--- config.mk ---
export PLATFORM = ihp-sg13g2
export DESIGN_NAME = fixed_lat_resp_buf
export DESIGN_NICKNAME = d
export VERILOG_FILES = /design/src/rtl/fixed_lat_resp_pkg.sv /design/src/rtl/fixed_lat_resp_ring.sv /design/src/rtl/fixed_lat_resp_buf.sv
export SDC_FILE = /design/constraint.sdc
export NUM_CORES = 1
export LEC_CHECK = 0
export ABC_AREA = 1
export ABC_CLOCK_PERIOD_IN_PS = 1100
export BUFFER_PORTS_ARGS = -buffer_cell sg13g2_buf_2
export CAP_MARGIN = 5
export CORE_MARGIN = 25
export CORE_UTILIZATION = 30
export DETAILED_ROUTE_END_ITERATION = 7
export PLACE_DENSITY_LB_ADDON = 0.3
export REMOVE_ABC_BUFFERS = 1
export SYNTH_ARGS = -nofsm -noshare
export SYNTH_HDL_FRONTEND = slang
export SYNTH_SLANG_ARGS = --single-unit
--- constraint.sdc ---
create_clock -name clk_i -period 1.1 [get_ports clk_i]
set_input_delay 0.165 -clock clk_i [delete_from_list [all_inputs] [get_ports clk_i]]
set_output_delay 0.165 -clock clk_i [all_outputs]
set_load 0.1 [all_outputs]
--- src/rtl/fixed_lat_resp_pkg.sv ---
// Shared types and sizing helpers for the fixed-latency response buffer.
package fixed_lat_resp_pkg;

  localparam int unsigned DefaultDataWidth = 101;

  typedef logic [DefaultDataWidth-1:0] resp_payload_t;

  // Width of a counter that must hold every value 0..n.
  function automatic int unsigned cnt_width(input int unsigned n);
    return (n < 1) ? 1 : $clog2(n + 1);
  endfunction

endpackage

--- src/rtl/fixed_lat_resp_ring.sv ---
// Circular response storage with wrap at any NumEntries, simultaneous push/pop
// at every fill level and a synchronous clear.
module fixed_lat_resp_ring
  import fixed_lat_resp_pkg::*;
#(
  parameter int unsigned NumEntries = 4,
  parameter int unsigned DataWidth  = DefaultDataWidth,
  localparam int unsigned CntW      = cnt_width(NumEntries)
) (
  input  logic                 clk_i,
  input  logic                 rst_ni,
  input  logic                 clear,
  input  logic                 push,
  input  logic                 pop,
  input  logic [DataWidth-1:0] push_data,
  output logic [DataWidth-1:0] head_data,
  output logic [CntW-1:0]      count
);

  localparam int unsigned PtrW = (NumEntries > 1) ? $clog2(NumEntries) : 1;
  localparam logic [PtrW-1:0] LastPtr = PtrW'(NumEntries - 1);

  logic [DataWidth-1:0] mem [NumEntries];
  logic [PtrW-1:0]      wr_ptr;
  logic [PtrW-1:0]      rd_ptr;
  logic                 full;
  logic                 empty;
  logic                 do_push;
  logic                 do_pop;

  assign full      = (count == CntW'(NumEntries));
  assign empty     = (count == '0);
  // A full ring still takes a push when the head leaves in the same cycle.
  assign do_push   = push && (!full || pop);
  assign do_pop    = pop && !empty;
  assign head_data = mem[rd_ptr];

  function automatic logic [PtrW-1:0] next_ptr(input logic [PtrW-1:0] p);
    return (p == LastPtr) ? '0 : p + PtrW'(1);
  endfunction

  always_ff @(posedge clk_i or negedge rst_ni) begin
    if (!rst_ni) begin
      wr_ptr <= '0;
      rd_ptr <= '0;
      count  <= '0;
    end else if (clear) begin
      wr_ptr <= '0;
      rd_ptr <= '0;
      count  <= '0;
    end else begin
      if (do_push) wr_ptr <= next_ptr(wr_ptr);
      if (do_pop)  rd_ptr <= next_ptr(rd_ptr);
      if (do_push && !do_pop) begin
        count <= count + CntW'(1);
      end else if (!do_push && do_pop) begin
        count <= count - CntW'(1);
      end
    end
  end

  always_ff @(posedge clk_i) begin
    if (do_push) mem[wr_ptr] <= push_data;
  end

endmodule

--- src/rtl/fixed_lat_resp_buf.sv ---
// Credit-based response buffer behind a fixed-latency delay line, with flush/drop handling.
// Optional FIXED_LAT_RESP_BUF_FALL_THROUGH_EN: same-cycle bypass when the ring is empty.
module fixed_lat_resp_buf
  import fixed_lat_resp_pkg::*;
#(
  parameter int unsigned Depth      = 1,
  parameter int unsigned NumEntries = 4,
  parameter int unsigned DataWidth  = DefaultDataWidth,
  localparam int unsigned CntW      = cnt_width(NumEntries)
) (
  input  logic                 clk_i,
  input  logic                 rst_ni,
  input  logic                 flush_i,
  input  logic                 req_valid_i,
  output logic                 req_ready_o,
  input  logic                 resp_valid_i,
  input  logic [DataWidth-1:0] resp_data_i,
  output logic                 out_valid_o,
  input  logic                 out_ready_i,
  output logic [DataWidth-1:0] out_data_o,
  output logic [CntW-1:0]      credits_o
);

  if (NumEntries == 0) begin : g_bad_cfg
    $error("fixed_lat_resp_buf: NumEntries must be at least 1");
  end

  logic [CntW-1:0]      credits;
  logic [CntW-1:0]      inflight;
  logic [CntW-1:0]      inflight_next;
  logic [CntW-1:0]      drop_cnt;
  logic [CntW-1:0]      fill;
  logic [DataWidth-1:0] head;
  logic [DataWidth-1:0] payload;
  logic                 issue;
  logic                 accept;
  logic                 dropping;
  logic                 empty;
  logic                 full;
  logic                 push;
  logic                 pop;
  logic                 handshake;
  logic                 credit_ret;

  assign req_ready_o   = (credits != '0);
  assign credits_o     = credits;
  assign issue         = req_valid_i && req_ready_o;
  assign accept        = resp_valid_i && (drop_cnt == '0);
  assign dropping      = resp_valid_i && (drop_cnt != '0);
  assign empty         = (fill == '0);
  assign full          = (fill == CntW'(NumEntries));
  assign pop           = out_ready_i && !empty;
  assign inflight_next = inflight + CntW'(issue) - CntW'(resp_valid_i);

`ifdef FIXED_LAT_RESP_BUF_FALL_THROUGH_EN
  logic bypass;
  // An accepted response facing an empty ring is offered at once; if taken it never lands.
  assign bypass      = accept && empty;
  assign out_valid_o = !empty || bypass;
  assign payload     = empty ? resp_data_i : head;
  assign push        = accept && !(bypass && out_ready_i);
`else
  assign out_valid_o = !empty;
  assign payload     = head;
  assign push        = accept;
`endif

  assign handshake  = out_valid_o && out_ready_i;
  assign credit_ret = handshake || dropping;
  assign out_data_o = out_valid_o ? payload : '0;

  fixed_lat_resp_ring #(
    .NumEntries (NumEntries),
    .DataWidth  (DataWidth)
  ) u_ring (
    .clk_i     (clk_i),
    .rst_ni    (rst_ni),
    .clear     (flush_i),
    .push      (push),
    .pop       (pop),
    .push_data (resp_data_i),
    .head_data (head),
    .count     (fill)
  );

  // Flush re-bases credits on what is still in the delay line; ring contents are simply lost.
  always_ff @(posedge clk_i or negedge rst_ni) begin
    if (!rst_ni) begin
      credits  <= CntW'(NumEntries);
      inflight <= '0;
      drop_cnt <= '0;
    end else begin
      inflight <= inflight_next;
      if (flush_i) begin
        drop_cnt <= inflight_next;
        credits  <= CntW'(NumEntries) - inflight_next;
      end else begin
        if (dropping) drop_cnt <= drop_cnt - CntW'(1);
        if (issue && !credit_ret) begin
          credits <= credits - CntW'(1);
        end else if (!issue && credit_ret) begin
          credits <= credits + CntW'(1);
        end
      end
    end
  end

  a_room_for_resp: assert property (@(posedge clk_i) disable iff (!rst_ni)
    !(accept && full && !pop));

  a_inflight_bound: assert property (@(posedge clk_i) disable iff (!rst_ni)
    32'(inflight) <= Depth);

endmodule

# --- Word level (Yosys, flattened, before mapping) ---
# Memory sizes are Yosys's and may differ from the RTL's.
# Cells that the tools add are included.
classes:
  add_sub_neg: 10
  n_eq_ne: 3
  n_mux: 17
  reduce_logical: 27
ops:
  columns: ["operator", "n"]
  rows:
  - ["two-way mux 101 bit", 1]
  - ["two-way mux 3 bit", 8]
  - ["two-way mux 2 bit", 6]
  - ["nonzero test 3 bit", 4]
  - ["logical AND 1 bit", 10]
  - ["subtractor 3 x 1 -> 3 bit, second input constant", 3]
  - ["adder 3 x 1 -> 3 bit, second input constant", 2]
  - ["zero test 1 bit", 6]
  - ["zero test 3 bit", 2]
  - ["nonzero test 2 bit", 3]
  - ["adder 2 x 1 -> 2 bit, second input constant", 2]
  - ["equality test 2 bit, second input constant", 2]
  - ["adder 3 x 1 -> 3 bit", 1]
  - ["equality test 3 bit, second input constant", 1]
  - ["subtractor 3 x 1 -> 3 bit", 1]
  - ["subtractor 3 bit, first input constant", 1]
  - ["logical OR 1 bit", 2]
  - ["two-way mux 1 bit", 2]
totals:
  regBits: 16
  mem_bits_rw: 404
  word_cells: 64
  mem_count: 1
mem_list:
  columns: ["name", "words", "word_bits", "rd", "rd_ports_with_merged_regs", "write_ports", "line_no", "source"]
  rows:
  - ["u_ring.mem", 4, 101, 1, 0, 1, "fixed_lat_resp_ring.sv:23", "logic [DataWidth-1:0] mem [NumEntries];"]

# --- Logic depth before layout (Yosys ltp) ---
# Gate-level depths: netlist of the first run.
logic_depth:
  depth_word: 10
  depth_mapped: 15
  depth_no_buf: 13

# --- Hierarchy ---
# From an unflattened synthesis of the first run, not the netlist that was laid out.
unflattened:
  hier_cells: 2242
  area_unflattened_um2: 36719.6
modules_own_cells:
  columns: ["mod", "n_inst", "cells_each", "area_each_um2", "seq_area_each_um2"]
  rows:
  - ["fixed_lat_resp_ring", 1, 2042, 34580.4, 20134.4]
  - ["fixed_lat_resp_buf", 1, 200, 2139.1, 440.9]

# --- Least setup slack after synthesis of the first run ---
# No wires, ideal clock.
synth_timing:
  path_type: "register to register"
  start: "register credits[0], in the netlist credits_o[0]"
  end: "register credits[2], in the netlist credits_o[2]"
  arrival_ns: 1.631
  t_required_ns: 0.981
  setup_slack_ns: -0.650
  path_stages_with_launch: 14
  synth_period_minus_slack_ns: 1.750
  path_cell_list: "dfrbpq_1 -> buf_4 -> nor2_2 -> nand2_2 -> nand2_2 -> nand3b_1 -> buf_4 -> nor2_2 -> nand2_1 -> nand2_1 -> xnor2_1 -> a21oi_1 -> nand2_1 -> nand2_1"
synth_between:
  elab_chain_len: 6
  word_cells_on_any_way: 14
synth_rtl:
  columns: ["element", "line_no", "source"]
  rows:
  - ["from (decl)", "fixed_lat_resp_buf.sv:28", "logic [CntW-1:0] credits;"]
  - ["from (signal assigned)", "fixed_lat_resp_buf.sv:89", "credits <= CntW'(NumEntries);"]
  - ["from (signal assigned)", "fixed_lat_resp_buf.sv:96", "credits <= CntW'(NumEntries) - inflight_next;"]
  - ["from (signal assigned)", "fixed_lat_resp_buf.sv:100", "credits <= credits - CntW'(1);"]
  - ["nonzero test 3 bit (*)", "fixed_lat_resp_buf.sv:45", "assign req_ready_o = (credits != '0);"]
  - ["named net req_ready_o", "fixed_lat_resp_buf.sv:15", "output logic req_ready_o,"]
  - ["logical AND 1 bit (*)", "fixed_lat_resp_buf.sv:47", "assign issue = req_valid_i && req_ready_o;"]
  - ["adder 3 x 1 -> 3 bit", "fixed_lat_resp_buf.sv:53", "assign inflight_next = inflight + CntW'(issue) - CntW'(resp_valid_i);"]
  - ["subtractor 3 x 1 -> 3 bit", "fixed_lat_resp_buf.sv:53", null]
  - ["subtractor 3 bit", "fixed_lat_resp_buf.sv:96", null]
  - ["two-way mux 3 bit", "fixed_lat_resp_buf.sv:94", "if (flush_i) begin"]
# Mark *: on every way through the listed nets, which the timed path passes. The rest lies on a longest branch. The select of a mux whose other input is x is not followed.
# A chain may end at the register's enable or synchronous reset.

# --- Worst setup path after layout of the first run ---
layout_timing:
  start: "register u_ring.count[2]"
  end: "register u_ring.count[2]"
layout_between:
  elab_chain_len: 8
  word_cells_on_any_way: 18
layout_rtl:
  columns: ["element", "line_no", "source"]
  rows:
  - ["from (decl)", "fixed_lat_resp_ring.sv:17", "output logic [CntW-1:0] count"]
  - ["from (signal assigned)", "fixed_lat_resp_ring.sv:55", "count <= count + CntW'(1);"]
  - ["from (signal assigned)", "fixed_lat_resp_ring.sv:57", "count <= count - CntW'(1);"]
  - ["branches (longest 8 deep; another with subtractor 3 x 1 -> 3 bit)", null, null]
# Several ways; the timed one is not identified. The select of a mux whose other input is x is not followed.

==> flow_summary_export.csv, run 1 <==
group,metric,value,unit
yosys,synth_top_cell_by_area,"dfrbpq_1",
placed_design,post-dp-hpwl,61180,µm
clock_tree,cts_sinks,420,
route,antenna_left,0,
clock_tree,cts_buffer_depth,3,
finish,regArea,20590,µm²
clock_tree,ctsRootBufferMaster,"buf_16",
grt,grt_max_degree,9,
yosys,ys_warn_count,1,
sta,fin_crit_sh,139.5,%
grt,grt-ovfl-total,0,
placed_design,place_congestion,0.4950,
sta,fmax,651.7,MHz
clock_tree,cts_made_buffers,62,
floorplanning,ios,213,
clock_tree,clk_latency,290,ps
job,maxCapViolCount,0,
floorplanning,tap_cells,0,
run_status,outcome,"finished, violations left",
finish,diodes,0,
sta,drv_fanout,0,
yosys,synth_area,37250,µm²
run_status,failed_checks,"negative setup slack",
pwr,ir_drop,33670,µV
placed_design,port_buffers,212,
grt,gr-usage-all-layers,6.478,%
pwr,leakagePower,4518,nW
setup_path,crit_required,1280,ps
yosys,synth_area_leaders,"dfrbpq_1, o21ai_1, nand2_1",
finish,multi_input_area,14010,µm²
sta,slew_violations,0,
sta,slew_headroom,91.13,%
route,drc,0,
setup_path,slowest_stage,"dfrbpq_2",
finish,fill_cells,6725,
floorplanning,row_count,92,
yosys,synth-seq-area-share,55.23,%
sta,final-hold-violation-count,0,
sta,skew,6.137,ps
setup_path,cp_common_cell,"buf_1",
yosys,ys_types,30,
setup_path,slowest_delay,190,ps
yosys,synth_top_area_share,55.23,%
yosys,synthCells,2348,
route,wirelength,84120,µm
route,wl_per_cell,24.95,µm
finish,syn_to_final_growth,62.73,%
route,vias_per_cell,5.180,
sta,finalSetupViolCount,513,
finish,finish.instance_area,60620,µm²
sta,min_period,1535,ps
floorplanning,die_w,402.4,µm
placed_design,post_dp_cell_area,49270,µm²
floorplanning,design.core.area,122400,µm²
route,drt_iter0_drc,662,
pwr,power_density,1253,nW/µm²
yosys,ys_ff_latch,420,
grt,grt_pass1_wl,124900,µm
sta,worst-slew-pin-transition,222.5,ps
min_path,min_path_type,"input pin to flop",
setup_path,end_kind,"flop",
sta,setup_tns,-126890,ps
setup_path,path_class,"flop to flop",
sta,finalWorstSetupSlack,-434.5,ps
floorplanning,start_util,30.45,%
sta,rsz0062_at_grt,"yes",
setup_path,path_cells,"inv_2, buf_2, buf_1, buf_1, buf_1, buf_2, buf_1, buf_1, buf_1, buf_1, buf_1, buf_1, buf_1, buf_2, nor2_2, a22oi_1, a21oi_2, nand2b_1, nand2_1",
grt,antenna_found_initial,1,
grt,grt_pass1_vias,18310,
finish,layout.nets,3476,
clock_tree,path_clk_slew,30,ps
clock_tree,ctsHtreeMaxLevel,3,
setup_path,cp.arrival,1710,ps
yosys,postSynthAreaPerCell,15.87,µm²
finish,drive_above_1_share,26.99,%
route,vias,17460,
clock_tree,cts_tree,"done",
setup_path,critPathLaunchType,"flop",
route,drt-pass1-iter-count,5,
floorplanning,die_y,402.4,µm
floorplanning,dieArea,161900,µm²
pwr,p_total,0.07595,W
setup_path,crit_fanout,2,
-- report_power, final --
part           switching (W)  internal [W]  total [W]
registers            0.00137        0.0266     0.0279
logic                 0.0170        0.0178     0.0348
clock network        0.00463       0.00859     0.0132
total                 0.0230        0.0529     0.0760
-- metal layers --
metal	vias up	global-route usage, %	wire length, µm
Metal1	9670	-	-
Metal2	7669	15.36	46560
Metal5	-	0	18
Metal3	119	10.95	36960
Metal4	4	0	579
-- stage by stage --
stage	worst slack [ps]	instances	util [%]	hold slack (ps)
after floorplan	-4482	2570	-	223.7
after global placement	-450.4	3239	40.26	273.3
after detailed placement	-420.3	3241	40.27	277.2
after CTS	-488.4	3354	46.28	29.67
after global routing	-526.2	3371	49.55	50.59
final	-434.5	3371	49.55	91.38
-- critical path: cells and delay by family, from the launching register on --
kind | cells | cell delay [ps]
simple gates | 3 | 140
buf+inv | 14 | 890
compound gates | 2 | 200
flops | 1 | 190
-- logic make-up after synthesis --
group                     synth area share, %
xor gates and xnor gates               0.1948
and+or+nand+nor                         17.08
DFF                                     55.23
buffers and inverters                   9.639
AOI/OAI and AO/OA                       17.84
other                                 0.01948
-- cell usage in the layout (no fill, tap or decap), types with 2 or more instances in the layout --
cell type  instances
nand2b_1         203
inv_4              5
nand2_1          351
dfrbpq_1         414
inv_1            218
nor2_1             8
a21oi_2          120
buf_4             31
buf_8             98
tiehi            404
nand3_1          114
buf_16           363
a21oi_1           92
xnor2_1            5
buf_2            180
dfrbpq_2           6
o21ai_1          515
inv_2              6
nor3_1             3
nor2_2             7
nand2_2           89
nand3b_1           2
buf_1            128
-- cell type report --
cell class	instances	area share, %
clock inverter	1	0.01796
tie	404	4.837
multi-input combinational	1517	23.11
inverter	229	2.131
clock buffer	65	4.864
timing repair buffer	735	31.08
sequential	420	33.96
-- registers in the layout, summed over array words and instances, names as in the netlist --
name / cells
u_ring.wr_ptr: 2
credits_o: 3
inflight: 3
drop_cnt: 3
u_ring.rd_ptr: 2
u_ring.mem: 404
u_ring.count: 3
-- Yosys cell counts (all sizes together) --
cell / number
o21ai: 515
nand2: 440
dfrbpq: 420
inv: 229
a21oi: 212
nand2b: 204
buf: 181
nand3: 114
nor2: 15
xnor2: 5
nor3: 4
nand3b: 2
nor2b: 2
a21o: 1
a221oi: 1
a22oi: 1
nor4: 1
tiehi: 1
-- timing repair --
action	4_1_cts	5_1_grt
pin swaps	126	102
gates cloned	0	0
hold endpoints to repair	0	0
hold buffers	0	0
setup buffers	67	50
setup endpoints to repair	516	518
resized for setup	373	363
-- worst paths after layout --
check / start / to / slack (ps) / depth (start not counted)
min reg2reg: u_ring.mem[0][47]$_DFFE_PP_ / u_ring.mem[0][47]$_DFFE_PP_ / 280 / 2
max: u_ring.count[2]$_DFFE_PN0P_ / u_ring.count[2]$_DFFE_PN0P_ / -430 / 19
max reg2reg: u_ring.count[2]$_DFFE_PN0P_ / u_ring.count[2]$_DFFE_PN0P_ / -430 / 19
max in group asynchronous: rst_ni / drop_cnt[0]$_DFFE_PN0P_ / 780 / 2
min: flush_i / u_ring.wr_ptr[0]$_DFFE_PN0P_ / 90 / 2
min in group asynchronous: rst_ni / u_ring.rd_ptr[0]$_DFFE_PN0P_ / 230 / 2
Note: power is estimated with default switching activity, not from simulation.
==> inputs of run 2 (changes only) <==
CORE_UTILIZATION = 45   (was 30)
SYNTH_HIERARCHICAL = 1   (was unset)
==> flow_summary_export.csv, run 2 <==
group,metric,value,unit
grt,grt-ovfl-total,0,
floorplanning,ios,213,
setup_path,path_class,"flop to output pin",
sta,skew,4.512,ps
setup_path,crit_required,940,ps
sta,final-hold-violation-count,0,
yosys,synth-seq-area-share,56.03,%
grt,grt_pass1_vias,18290,
sta,finalWorstSetupSlack,-486.3,ps
clock_tree,ctsHtreeMaxLevel,3,
yosys,yosys-mux-area-fraction,0,%
finish,drive_above_1_share,37.37,%
floorplanning,die_y,335.7,µm
yosys,synth_comb_area_leader,"compound AO/OA/AOI/OAI gates",
yosys,synth_top_area_share,56.03,%
setup_path,r2r_start,"u_ring/count[2]$_DFFE_PN0P_",
floorplanning,row_count,75,
yosys,synth_xor_area_share,0.1581,%
finish,layout.nets,3332,
floorplanning,die_w,335.7,µm
route,wl_per_cell,29.00,µm
finish,largest_register,"u_ring/mem",
clock_tree,cts_made_buffers,62,
yosys,synth_area,36720,µm²
setup_path,crit_fanout,7,
sta,rsz0062_at_grt,"yes",
setup_path,end_kind,"output pin",
placed_design,dpl.cell_count,3086,
sta,fmax,630.4,MHz
yosys,ys_ff_latch,420,
clock_tree,cts_sinks,420,
route,vias_per_cell,5.837,
floorplanning,tap_cells,0,
sta,finalSetupViolCount,518,
pwr,power_density,1336,nW/µm²
yosys,ys_warn_count,4,
yosys,yosys.area_share.simple,16.48,%
clock_tree,cts_tree,"done",
placed_design,post-place-ws,-453.0,ps
yosys,postSynthAreaPerCell,16.38,µm²
route,drc,0,
run_status,failed_checks,"negative setup slack",
placed_design,place_congestion,0.5105,
clock_tree,hold_buffers,0,
floorplanning,dieArea,112700,µm²
route,antenna_left,0,
setup_path,critPathLaunchType,"flop",
route,drt-pass1-iter-count,4,
finish,largest_reg_flops,404,
yosys,synthCells,2242,
clock_tree,cts_buffer_depth,3,
clock_tree,path_clk_slew,30,ps
yosys,ys_types,27,
grt,antenna_found_initial,0,
grt,grt_pass1_wl,126600,µm
sta,min_period,1586,ps
run_status,outcome,"finished, violations left",
sta,worst-slew-pin-transition,217.5,ps
placed_design,post-dp-hpwl,60980,µm
grt,grt_max_degree,9,
job,maxCapViolCount,0,
placed_design,port_buffers,212,
finish,diodes,0,
grt,gr-usage-all-layers,9.370,%
yosys,synth_area_leaders,"dfrbpq_1, nand2_1, a21oi_1",
finish,layout.cells.non_filler,3227,
setup_path,crit_path_start,"u_ring/rd_ptr[0]$_DFFE_PN0P_",
yosys,ys.flop_type,"dfrbpq_1",
yosys,synthTopCellsByCount,"nand2_1, dfrbpq_1, a21oi_1, o21ai_1, inv_1",
sta,fin_crit_sh,144.2,%
min_path,min_path_type,"input pin to async pin",
route,drt_iter0_drc,1297,
floorplanning,design.core.area,80830,µm²
pwr,ir_drop,18590,µV
floorplanning,start_util,45.43,%
route,vias,18840,
yosys,synth_most_common_cell,"nand2_1",
yosys,synth_top_cell_by_area,"dfrbpq_1",
finish,final_cell_mix,"dfrbpq_1, tiehi, buf_16",
sta,slew_violations,0,
finish,syn_to_final_growth,64.57,%
sta,drv_fanout,0,
sta,slew_headroom,91.33,%
setup_path,cp.arrival,1420,ps
yosys,synth_compound_area_share,18.55,%
clock_tree,ctsRootBufferMaster,"buf_16",
clock_tree,clk_latency,290,ps
finish,final_common_cell,"dfrbpq_1",
route,wirelength,93600,µm
pwr,leakagePower,2061,nW
-- run 2: layout make-up --
type / instances / area (µm²)
inverters: 127 / 718.5
flip-flops and latches: 420 / 20580
tie cells: 404 / 2932
clock inverters: 1 / 10.89
multi-input cells: 1523 / 14990
fillers: 2927 / 20400
clock buffers: 65 / 2948
repair buffers: 687 / 18250
-- run 2: cell families (layout without fill, tap and decap cells) --
kind of cell	after synthesis	in the layout
AOI/OAI and AO/OA	729	729
and+or+nand+nor	790	790
other	1	404
buffers and inverters	298	880
DFF	420	420
xor gates and xnor gates	4	4
-- run 2: layer usage --
layer	global-route usage (%)	part of all wire, %	wire [µm]	up-vias
Metal1	-	-	-	9395
Metal2	23.76	57	53190	8855
Metal3	14.52	39	36760	583
Metal4	0.1284	3.9	3650	2
Metal5	0	0.0011	1	-
-- run 2: worst max-delay path, stage by stage (launching register included) --
cell and delay [ps]:
dfrbpq_2 210, inv_4 70, buf_16 100, buf_16 80, buf_8 70, buf_2 90, nand2_1 90, a22oi_1 120
nor2b_2 180, buf_16 120
-- run 2: what timing repair did --
action	4_1_cts	5_1_grt
endpoints found under the setup margin	516	520
pin swaps	64	74
resized for setup	375	688
setup buffers	27	62
-- run 2: power breakdown --
part           total (W)  internal, W  switching (W)
logic             0.0381       0.0193         0.0188
clock network     0.0131      0.00859        0.00452
registers         0.0295       0.0273        0.00224
total             0.0807       0.0551         0.0256
-- run 2: path summary, 6_finish.rpt --
path,end,slack [ps],depth (start not counted)
min,drop_cnt[1]$_DFFE_PN0P_,100,1
max in group asynchronous,credits_o[2]$_DFFE_PN1P_,780,2
max,out_data_o[70],-490,9
max reg2reg,u_ring/mem[1][97]$_DFFE_PP_,-360,15
min reg2reg,u_ring/mem[0][1]$_DFFE_PP_,290,2
min in group clk_i,u_ring/mem[3][60]$_DFFE_PP_,110,3
-- run 2: stage by stage --
stage	total power [W]	hold slack [ps]	utilization, %	cell area (µm²)	setup TNS [ps]
floorplan	0.04390	223.7	-	37130	-2263600
global placement	0.06007	276.1	59.42	48030	-98610
detailed placement	0.06067	279.8	59.46	48060	-109760
CTS	0.07659	47.10	66.86	54040	-135390
global route	0.08338	45.78	74.77	60440	-204840
finish	0.08072	102.9	74.77	60440	-148900
==> inputs of run 3 (changes only) <==
ABC_AREA = unset   (was 1)
CORE_MARGIN = unset   (was 25)
PLACE_DENSITY = 0.68   (was unset)
PLACE_DENSITY_LB_ADDON = unset   (was 0.3)
==> flow_summary_export.csv, run 3 <==
group,metric,value,unit
floorplanning,design.core.area,78810,µm²
yosys,ys_ff_latch,420,
yosys,ys_types,38,
route,antenna_left,0,
route,drc,0,
sta,finalWorstSetupSlack,-348.8,ps
sta,worst-slew-pin-transition,219.3,ps
pwr,p_seq_share,55.5,%
finish,final_common_cell,"dfrbpq_1",
yosys,synth_top_cell_by_area,"dfrbpq_1",
sta,finalSetupViolCount,511,
finish,diodes,0,
setup_path,crit_fanout,8,
pwr,power_density,967.7,nW/µm²
yosys,synth_comb_area_leader,"multiplexers",
yosys,synth_top_area_share,57.38,%
setup_path,path_class,"flop to flop",
pwr,power.share.combinational,18.8,%
finish,layout.nets,2167,
route,wirelength,65540,µm
floorplanning,dieArea,100700,µm²
floorplanning,die_w,317.3,µm
min_path,min-delay-start,"resp_data_i[8]",
sta,setup_tns,-140640,ps
grt,grt_pass1_vias,13300,
yosys,postSynthAreaPerCell,29.42,µm²
sta,slew_headroom,91.26,%
setup_path,r2r_start,"u_ring/count[1]$_DFFE_PN0P_",
floorplanning,start_util,45.50,%
yosys,synth-seq-area-share,57.38,%
yosys,synth_area_leaders,"dfrbpq_1, mux2_1, mux4_1",
grt,metal4_usage,0.06747,%
pwr,ir_drop,15880,µV
floorplanning,row_count,74,
sta,final-hold-violation-count,0,
pwr,p_clk_share,25.7,%
pwr,power.internal,0.04156,W
placed_design,dpl.cell_count,1932,
grt,top_usage_layer,"Metal2",
sta,fin_crit_sh,131.7,%
yosys,yosys.area_share.simple,4.043,%
grt,grt-ovfl-total,0,
pwr,p_total,0.05089,W
yosys,synthCells,1219,
sta,fmax,690.2,MHz
clock_tree,cts_tree,"done",
yosys,synth_area,35860,µm²
grt,grt_max_degree,9,
placed_design,port_buffers,212,
sta,holdWs,94.82,ps
clock_tree,cts_made_buffers,62,
grt,grt_pass1_wl,99480,µm
finish,largest_register,"u_ring/mem",
sta,drv_fanout,0,
run_status,outcome,"finished, violations left",
sta,slew_violations,0,
grt,grt_use_metal2,20.72,%
yosys,yosys-mux-area-fraction,31.53,%
route,vias_per_cell,5.622,
grt,grtUsagemetal3,13.31,%
sta,skew,8.547,ps
pwr,leakagePower,2314,nW
route,drt_iter0_drc,467,
setup_path,crit_required,1260,ps
route,drt-pass1-iter-count,4,
finish,finish.instance_area,52590,µm²
clock_tree,ctsHtreeMaxLevel,3,
yosys,ys.flop_type,"dfrbpq_1",
job,maxCapViolCount,0,
finish,largest_reg_flops,404,
finish,drive_above_1_share,29.00,%
yosys,synth_compound_area_share,0.6525,%
setup_path,cp.arrival,1610,ps
finish,syn_to_final_growth,46.66,%
clock_tree,cts_sinks,420,
floorplanning,die_y,317.3,µm
setup_path,end_kind,"flop",
pwr,switching_share,18.34,%
sta,rsz0062_at_grt,"yes",
route,wl_per_cell,31.79,µm
clock_tree,cts_buffer_depth,3,
floorplanning,tap_cells,0,
route,vias,11590,
setup_path,crit_path_start,"u_ring/count[1]$_DFFE_PN0P_",
placed_design,post-dp-hpwl,48430,µm
sta,min_period,1449,ps
clock_tree,ctsRootBufferMaster,"buf_16",
run_status,failed_checks,"negative setup slack",
yosys,ys_warn_count,4,
min_path,min_path_type,"input pin to flop",
grt,antenna_found_initial,0,
placed_design,place_congestion,0.5059,
yosys,synth_most_common_cell,"dfrbpq_1",
grt,gr-usage-all-layers,8.347,%
pwr,p_switching,0.009332,W
finish,final_cell_mix,"dfrbpq_1, mux2_1, tiehi",
clock_tree,clk_latency,290,ps
setup_path,critPathLaunchType,"flop",
yosys,synthTopCellsByCount,"dfrbpq_1, mux2_1, and2_1, mux4_1, buf_16",
yosys,synth_xor_area_share,0.4858,%
finish,layout.cells.non_filler,2062,
placed_design,post_dp_cell_area,45760,µm²
floorplanning,ios,213,
clock_tree,hold_buffers,0,
clock_tree,path_clk_slew,30,ps
-- run 3: cell count changes after synthesis, moves of 57 or more --
cell | previous run | this run
a21oi_1 | 314 | 5
nand2_1 | 532 | 5
buf_8 | 72 | 15
mux4_1 | 0 | 101
nor2b_1 | 102 | 7
nor2_1 | 114 | 12
and2_1 | 0 | 104
inv_1 | 125 | 6
a22oi_1 | 103 | 2
o21ai_1 | 308 | 11
mux2_1 | 0 | 410
-- run 3: final timing paths --
| kind | to | slack, ps | cells after the start |
|---|---|---|---|
| max | u_ring/mem[2][0]$_DFFE_PP_ | -350 | 10 |
| min | u_ring/mem[3][8]$_DFFE_PP_ | 90 | 2 |
| max reg2reg | u_ring/mem[2][0]$_DFFE_PP_ | -350 | 10 |
| min reg2reg | u_ring/mem[0][30]$_DFFE_PP_ | 310 | 1 |
| max in group asynchronous | u_ring/wr_ptr[1]$_DFFE_PN0P_ | 750 | 2 |
| min in group asynchronous | credits_o[0]$_DFFE_PN0P_ | 130 | 1 |
-- run 3: kinds of logic after synthesis --
logic type                count (synthesis)
muxes                                   512
DFF                                     420
and+or+nand+nor                         156
buffers and inverters                    95
AOI/OAI and AO/OA                        23
xor gates and xnor gates                 12
other                                     1
-- run 3: final cells by class --
class | instances | area (µm²)
repair buffers | 463 | 12700
clock buffers | 65 | 2948
multi-input cells | 703 | 13380
tie cells | 404 | 2932
flip-flops and latches | 420 | 20580
inverters | 6 | 32.66
clock inverters | 1 | 10.89
fillers | 3143 | 26230
-- run 3: metrics by stage --
step / setup WS, ps / utilization [%]
after floorplan: -3784 / -
after global placement: -333.6 / 58.06
after detailed placement: -345.6 / 58.06
after CTS: -371.4 / 65.24
after global routing: -478.3 / 66.73
final: -348.8 / 66.73
-- run 3: timing repair --
action	4_1_cts	5_1_grt
pin swaps	19	19
setup endpoints to repair	514	519
resized for setup	278	110
setup buffers	32	47
gates cloned	0	0
-- run 3: metal layers --
| layer | vias to the layer above | routed length [µm] |
|---|---|---|
| Metal1 | 6210 | - |
| Metal2 | 5309 | 36680 |
| Metal3 | 69 | 28410 |
| Metal4 | 4 | 439 |
| Metal5 | - | 9 |
-- run 3: worst max-delay path, stage by stage (launching register included) --
cell and delay (ps):
dfrbpq_1 180, or3_1 100, and2_1 100, nand2b_2 90, o21ai_1 90, buf_2 100
nor3_2 140, buf_8 150, buf_16 100, buf_16 80, mux2_1 170
-- run 3: power groups by stage --
stage	clock network (W)	registers (W)	logic [W]
final	0.0131	0.0282	0.00959
after global routing	0.0137	0.0286	0.0102
after CTS	0.0132	0.0283	0.00943
after detailed placement	0	0.0284	0.00855
after global placement	0	0.0283	0.00842
after floorplan	0	0.0279	0.00620
